File: src/rtl/gc_responder.sv
// Game-controller command responder.
// Decodes ID / RESET / ORIGINS / STATUS commands from a bit detector, waits a
// turnaround delay, then streams the reply MSB first through a bit generator
// with a strict launch/busy handshake. Status bytes are fetched one at a time
// from an external store just before they are transmitted.
module gc_responder #(
    parameter logic [23:0] CONTROLLER_ID = 24'h090000,
    parameter logic [79:0] CALIBRATION   = 80'h00808080808000000202,
    parameter int          STATE_BYTES   = 8,
    parameter int          RESP_DELAY    = 200,
    parameter int          FETCH_TIMEOUT = 255
) (
    input  logic       clk,
    input  logic       reset,
    input  logic       rx_start,
    input  logic       rx_stop,
    input  logic       rx_error,
    input  logic       rx_strobe,
    input  logic       rx_data,
    input  logic       tx_busy,
    output logic       tx_strobe,
    output logic       tx_data,
    output logic       tx_stop,
    output logic [3:0] state_addr,
    output logic       state_request,
    input  logic [7:0] state_data,
    input  logic       state_ack,
    output logic       rumble,
    output logic       cmd_done,
    output logic       fault
);

    typedef enum logic [2:0] {
        S_IDLE, S_RX, S_DELAY, S_FETCH, S_SEND, S_STOP
    } state_t;

    // Launch handshake: after a launch the generator must go busy then idle.
    typedef enum logic [1:0] {
        HS_READY, HS_WAIT_HI, HS_WAIT_LO
    } hs_t;

    typedef enum logic [1:0] {
        REP_ID, REP_ORG, REP_STAT
    } reply_t;

    localparam logic [7:0]  ID_CODE    = 8'h00;
    localparam logic [7:0]  RST_CODE   = 8'hFF;
    localparam logic [7:0]  ORG_CODE   = 8'h41;
    localparam logic [15:0] STAT_PFX   = 16'h4003;
    localparam logic [15:0] DELAY_LAST = 16'(RESP_DELAY - 2);
    localparam logic [15:0] TO_LAST    = 16'(FETCH_TIMEOUT - 1);
    localparam logic [3:0]  LAST_ADDR  = 4'(STATE_BYTES - 1);

    state_t      state_reg, state_next;
    hs_t         hs_reg;
    reply_t      reply_reg;
    logic [6:0]  bit_count_reg;
    logic        id_flag_reg, rst_flag_reg, org_flag_reg, stat_flag_reg;
    logic        last_bit_reg;
    logic [15:0] delay_cnt_reg;
    logic [15:0] fetch_cnt_reg;
    logic [79:0] shift_reg;
    logic [6:0]  bits_left_reg;
    logic [3:0]  state_addr_reg;
    logic        state_request_reg;
    logic        rumble_reg;
    logic        fault_reg;

    logic rx_accept, len8, sel_id, sel_org, sel_stat;
    logic delay_done, ack_ok, fetch_to, launch, last_bit, last_byte;

    // A stop only counts in RX when not overridden by an error or restart.
    assign rx_accept  = (state_reg == S_RX) && rx_stop && !rx_error && !rx_start;
    assign len8       = (bit_count_reg == 7'd8);
    assign sel_id     = rx_accept && len8 && (id_flag_reg || rst_flag_reg);
    assign sel_org    = rx_accept && len8 && org_flag_reg && !sel_id;
    assign sel_stat   = rx_accept && (bit_count_reg == 7'd24) && stat_flag_reg;
    assign delay_done = (delay_cnt_reg == DELAY_LAST);
    assign ack_ok     = (state_reg == S_FETCH) && state_request_reg && state_ack;
    assign fetch_to   = (state_reg == S_FETCH) && state_request_reg && !state_ack
                        && (fetch_cnt_reg == TO_LAST);
    assign launch     = ((state_reg == S_SEND) || (state_reg == S_STOP))
                        && (hs_reg == HS_READY) && !tx_busy;
    assign last_bit   = (bits_left_reg == 7'd1);
    assign last_byte  = (state_addr_reg == LAST_ADDR);

    // State register.
    always_ff @(posedge clk or posedge reset) begin
        if (reset) state_reg <= S_IDLE;
        else       state_reg <= state_next;
    end

    // Next-state logic.
    always_comb begin
        state_next = state_reg;
        case (state_reg)
            S_IDLE:  if (rx_start) state_next = S_RX;
            S_RX: begin
                if (rx_error)      state_next = S_IDLE;
                else if (rx_start) state_next = S_RX;
                else if (rx_stop)  state_next = (sel_id || sel_org || sel_stat) ? S_DELAY : S_IDLE;
            end
            S_DELAY: begin
                if (rx_error)        state_next = S_IDLE;
                else if (delay_done) state_next = (reply_reg == REP_STAT) ? S_FETCH : S_SEND;
            end
            S_FETCH: begin
                if (ack_ok)        state_next = S_SEND;
                else if (fetch_to) state_next = S_IDLE;
            end
            S_SEND: begin
                if (launch && last_bit)
                    state_next = (reply_reg == REP_STAT && !last_byte) ? S_FETCH : S_STOP;
            end
            S_STOP:  if (launch) state_next = S_IDLE;
            default: state_next = S_IDLE;
        endcase
    end

    // Launch outputs; data and stop flag are valid alongside the strobe.
    always_comb begin
        tx_strobe = launch;
        tx_stop   = (state_reg == S_STOP);
        tx_data   = 1'b0;
        cmd_done  = launch && (state_reg == S_STOP);
        if (state_reg == S_STOP)      tx_data = 1'b1;
        else if (state_reg == S_SEND) tx_data = shift_reg[79];
    end

    // Command receiver: bit counter, match flags, rumble capture.
    always_ff @(posedge clk or posedge reset) begin
        if (reset) begin
            bit_count_reg <= 7'd0;
            id_flag_reg   <= 1'b1;
            rst_flag_reg  <= 1'b1;
            org_flag_reg  <= 1'b1;
            stat_flag_reg <= 1'b1;
            last_bit_reg  <= 1'b0;
            reply_reg     <= REP_ID;
            rumble_reg    <= 1'b0;
        end else if (state_reg == S_IDLE || state_reg == S_RX) begin
            if (rx_start) begin
                bit_count_reg <= 7'd0;
                id_flag_reg   <= 1'b1;
                rst_flag_reg  <= 1'b1;
                org_flag_reg  <= 1'b1;
                stat_flag_reg <= 1'b1;
            end else begin
                if (rx_strobe && state_reg == S_RX) begin
                    if (bit_count_reg != 7'd127)
                        bit_count_reg <= bit_count_reg + 7'd1;
                    if (bit_count_reg < 7'd8) begin
                        id_flag_reg  <= id_flag_reg  & (rx_data == ID_CODE[~bit_count_reg[2:0]]);
                        rst_flag_reg <= rst_flag_reg & (rx_data == RST_CODE[~bit_count_reg[2:0]]);
                        org_flag_reg <= org_flag_reg & (rx_data == ORG_CODE[~bit_count_reg[2:0]]);
                    end
                    if (bit_count_reg < 7'd16)
                        stat_flag_reg <= stat_flag_reg & (rx_data == STAT_PFX[~bit_count_reg[3:0]]);
                    last_bit_reg <= rx_data;
                end
                if (rx_error) begin
                    id_flag_reg   <= 1'b0;
                    rst_flag_reg  <= 1'b0;
                    org_flag_reg  <= 1'b0;
                    stat_flag_reg <= 1'b0;
                end
            end
            if (sel_id)   reply_reg <= REP_ID;
            if (sel_org)  reply_reg <= REP_ORG;
            if (sel_stat) reply_reg <= REP_STAT;
            if (sel_stat)
                rumble_reg <= last_bit_reg;
            else if (rx_accept && len8 && rst_flag_reg)
                rumble_reg <= 1'b0;
        end
    end

    // Reply datapath: turnaround delay, status fetch, bit shifting.
    always_ff @(posedge clk or posedge reset) begin
        if (reset) begin
            delay_cnt_reg     <= 16'd0;
            fetch_cnt_reg     <= 16'd0;
            shift_reg         <= 80'd0;
            bits_left_reg     <= 7'd0;
            state_addr_reg    <= 4'd0;
            state_request_reg <= 1'b0;
            fault_reg         <= 1'b0;
        end else begin
            fault_reg <= 1'b0;
            if (rx_accept)
                delay_cnt_reg <= 16'd0;
            else if (state_reg == S_DELAY)
                delay_cnt_reg <= delay_cnt_reg + 16'd1;

            if (state_reg != S_FETCH && state_next == S_FETCH) begin
                state_request_reg <= 1'b1;
                fetch_cnt_reg     <= 16'd0;
                state_addr_reg    <= (state_reg == S_DELAY) ? 4'd0 : state_addr_reg + 4'd1;
            end

            if (state_reg == S_FETCH && state_request_reg) begin
                if (state_ack) begin
                    shift_reg         <= {state_data, 72'd0};
                    bits_left_reg     <= 7'd8;
                    state_request_reg <= 1'b0;
                end else if (fetch_to) begin
                    state_request_reg <= 1'b0;
                    fault_reg         <= 1'b1;
                end else begin
                    fetch_cnt_reg <= fetch_cnt_reg + 16'd1;
                end
            end

            if (state_reg == S_DELAY && state_next == S_SEND) begin
                if (reply_reg == REP_ORG) begin
                    shift_reg     <= CALIBRATION;
                    bits_left_reg <= 7'd80;
                end else begin
                    shift_reg     <= {CONTROLLER_ID, 56'd0};
                    bits_left_reg <= 7'd24;
                end
            end

            if (state_reg == S_SEND && launch) begin
                shift_reg     <= {shift_reg[78:0], 1'b0};
                bits_left_reg <= bits_left_reg - 7'd1;
            end
        end
    end

    // Handshake tracker: a launch re-arms only after busy rises and falls.
    always_ff @(posedge clk or posedge reset) begin
        if (reset) begin
            hs_reg <= HS_READY;
        end else if (launch) begin
            hs_reg <= HS_WAIT_HI;
        end else begin
            case (hs_reg)
                HS_WAIT_HI: if (tx_busy)  hs_reg <= HS_WAIT_LO;
                HS_WAIT_LO: if (!tx_busy) hs_reg <= HS_READY;
                default:    hs_reg <= HS_READY;
            endcase
        end
    end

    assign state_addr    = state_addr_reg;
    assign state_request = state_request_reg;
    assign rumble        = rumble_reg;
    assign fault         = fault_reg;

endmodule

File: config.mk
export PLATFORM = ihp-sg13g2
export DESIGN_NAME = gc_responder
export DESIGN_NICKNAME = d
export VERILOG_FILES = /design/src/rtl/gc_responder.sv
export SDC_FILE = /design/constraint.sdc
export NUM_CORES = 1
export LEC_CHECK = 0
export BUFFER_PORTS_ARGS = -buffer_cell sg13g2_buf_2
export CAP_MARGIN = 25
export CORE_ASPECT_RATIO = 1.2
export CORE_MARGIN = 22
export CORE_UTILIZATION = 35
export CTS_CLUSTER_DIAMETER = 200
export DETAILED_ROUTE_END_ITERATION = 10
export PLACE_DENSITY_LB_ADDON = 0.05
export SLEW_MARGIN = 10
export SYNTH_ARGS = -nofsm -noshare
export SYNTH_HDL_FRONTEND = slang
export SYNTH_SLANG_ARGS = --single-unit
export TNS_END_PERCENT = 20
File: constraint.sdc
create_clock -name clk -period 5.8 [get_ports clk]
set_clock_uncertainty 0.1 [all_clocks]
set_input_delay 0.87 -clock clk [delete_from_list [all_inputs] [get_ports clk]]
set_output_delay 0.87 -clock clk [all_outputs]
set_load 0.1 [all_outputs]
==> results.txt <==
The maximum net fanout on the critical path came out at 6. The width of the die came out at 215 um. The cell at the slowest stage of the critical path is sg13g2_buf_2. The post-layout net count came out at 799. The remaining routing DRC violations came out at 0. In this run the worst hold path is classified as register to register. The antenna diode instance count came out at 0. The number of DRC markers after the initial detailed-route iteration came out at 177. The CTS sink count is 144. The placer's final routability congestion estimate is 0.483.

The count of warnings emitted by yosys came out at 1. The worst ir drop on vdd came out at 6.95 mV. The worst endpoint required time is 4.83 ns. Power spread over the standard cell area amounts to 191 mW/mm^2.

The cell count of the worst reg-to-reg path came out at 10. In this run the deepest clock path goes through 3 buffers. The post-cts gate resize count came out at 0. The count of pins on the block boundary is 28. The TritonCTS clock tree is done. The number of placed instances with taps included is 731. The post-CTS setup-driven buffer insertion count came out at 0. The number of flip-flops under the largest register name came out at 79. The number of iterations in the first detailed-routing pass is 5. The routed wire length per instance is 26.0 um. The number of standard cells after synthesis came out at 695. The via-per-instance ratio came out at 6.32. Once layout is done, the placed cells without fillers occupy 0.0139 sq mm. The number of hold buffers added after CTS came out at 0.

The pin slew with the least headroom to its limit is 0.590 ns. Along the worst hold path, the cell count comes to 2. On the final layout, the worst hold slack is 0.179 ns. The leakage power came out at 1370 nW.

The sequential share of the synthesized area is 0.576. Setup violations remaining at the end of the flow were counted as 0. The checks that failed: max-fanout violations.

Timing would allow up to 402 MHz. The total of flip-flops plus latches after synthesis is 144. The via total after detailed routing is 5032. Setup repair after global routing left no endpoint under its margin. The library cell used as clock root buffer is sg13g2_buf_8. The overall power came out at 2.66 mW. The combined area of all synthesized cells came out at 0.0123 sq mm. The worst-case setup slack after placement is 3.02 ns.

The end-of-flow core utilization came out at 0.400. From bottom edge to top edge, the die measures 249 um. The clock-pin slew on the worst setup and hold paths is 0.03 ns. Detailed placement finished with a half-perimeter wire length of 15100 um. The remaining max-slew budget at the tightest pin came out at 0.765.

The site row count is 54. The run finished, with violations left. The worst path needs 2.49 ns of the cycle, external delays included. The largest incremental delay on the critical path came out at 0.25 ns.

The clock latency on the worst-skew pair is 0.38 ns. The worst setup path is captured at an output pin. In the layout the commonest cells are sg13g2_dfrbpq_1 (144), sg13g2_inv_1 (103), sg13g2_a22oi_1 (77).

The starting density of the core is 0.352. The tap cell count came out at 0. The class of the most critical setup path is primary input to output pin. The number of buffers added by the clock tree synthesis step came out at 49.

Across the run, the number of max-cap violations was 0. Leaving out fill and tap cells, the most frequent cell in the layout is sg13g2_dfrbpq_1. The sort of element at the start of the critical path is a primary input. The region available for standard cell placement spans 0.0348 sq mm. The count of input and output buffers came out at 27. The pin count of the biggest net entering global routing came out at 17. The top-area cell type share of the netlist area is 0.576.

The number of nets in the synthesized netlist is 712. By instance count, the cell type seen most on the critical path is sg13g2_buf_2. The count of fill cells added during filler insertion is 2189. The H-tree generated during clock tree synthesis spans 5 levels. The wire length of the first global-routing pass is 33900 um. Once routing completed, OpenROAD measured the worst setup slack at 3.31 ns. The number of standard cells in the layout, taps in and fillers out is 796. The final-report max-slew violation count came to 0. Sorting the synthesized cells by area gives the leading types as sg13g2_dfrbpq_1 (58%), sg13g2_a22oi_1 (6.8%), sg13g2_inv_1 (3.9%), sg13g2_o21ai_1 (3.7%), sg13g2_nor2_1 (3.3%). The antenna violation net count after detailed routing came out at 0. The residual overflow from global routing came out at 0. The number of global-route vias before repair came out at 5362. The overall die area came out at 0.0535 sq mm. The overall global routing resource usage came out at 0.0547. The total wirelength of the detailed-routed design came out at 20700 um. The area growth from synthesis to layout is 13.5%. Of all cell types, the one taking the most synthesized area is sg13g2_dfrbpq_1. The number of antenna violations at the first check in global routing came out at 0. In the final layout, the share of cells above drive strength 1 is 0.112. The arrival time at the worst endpoint came out at 1.52 ns. The critical path goes through buf_2, or3_1, nor2b_1, buf_2.

The max-fanout violation count came out at 1. The count of unique library cells instantiated by Yosys came out at 35. The total negative slack for setup checks is 0 ns. In the finished design, the share of the clock period the worst path needs comes to 0.429. A synthesized cell averages 17.6 sq um.

The number of hold violations in the final report is 0. The total cell area at the placement stage is 0.0123 sq mm.
==> layout make-up <==
type | count | area (sq um) | area share
inverters | 87 | 474 | 0.0340
flip-flops and latches | 144 | 7050 | 0.507
clock inverters | 16 | 87.1 | 0.00626
multi-input cells | 415 | 4140 | 0.297
clock buffers | 49 | 1500 | 0.108
repair buffers | 85 | 666 | 0.0478
==> power breakdown <==
group | internal (mW) | switching, mW | total [mW]
registers | 1.38 | 0.0202 | 1.40
clock network | 0.825 | 0.353 | 1.18
logic | 0.0279 | 0.0498 | 0.0778
==> kinds of logic after synthesis <==
kind of cell | synth area share
compound gates | 0.124
mux | 0.00444
simple gates | 0.181
xor+xnor | 0.0284
flops | 0.576
buf+inv | 0.0873
==> metal layers <==
layer	GRT usage	vias to the layer above	wire length [um]
Metal3	0.0854	48	9000
Metal5	0	-	0
Metal1	-	2683	-
Metal4	0	0	200
Metal2	0.139	2301	11500
==> path summary, 6_finish.rpt <==
kind | startpoint | to | slack (ns)
max | tx_busy | cmd_done | 3.31
min | shift_reg[72] | shift_reg[73] | 0.18
max reg2reg | delay_cnt_reg[13] | shift_reg[68] | 3.43
min reg2reg | shift_reg[72] | shift_reg[73] | 0.18
max in group asynchronous | reset | delay_cnt_reg[1] | 3.53
min in group asynchronous | reset | shift_reg[13] | 0.71
==> synth_stat cells, drive strengths merged <==
library cell and instances:
nand3b 9, and3 10, inv 87, nand2b 14, or2 6, xor2 9, o21ai 50, a21o 2
nand2 49, a22oi 77, xnor2 15, dfrbpq 144, nor2 59, and2 11, nor4 15, nor3 17
or4 1, or3 5, buf 49, nor2b 7, nand3 22, nand4 12, and4 3, a21oi 16
mux2 3, a221oi 3
==> worst max-delay path, delay by kind of cell <==
family / cells / cell delay [ns]
buffers and inverters: 2 / 0.32
and+or+nand+nor: 2 / 0.33
(Power assumes the default switching activity.)
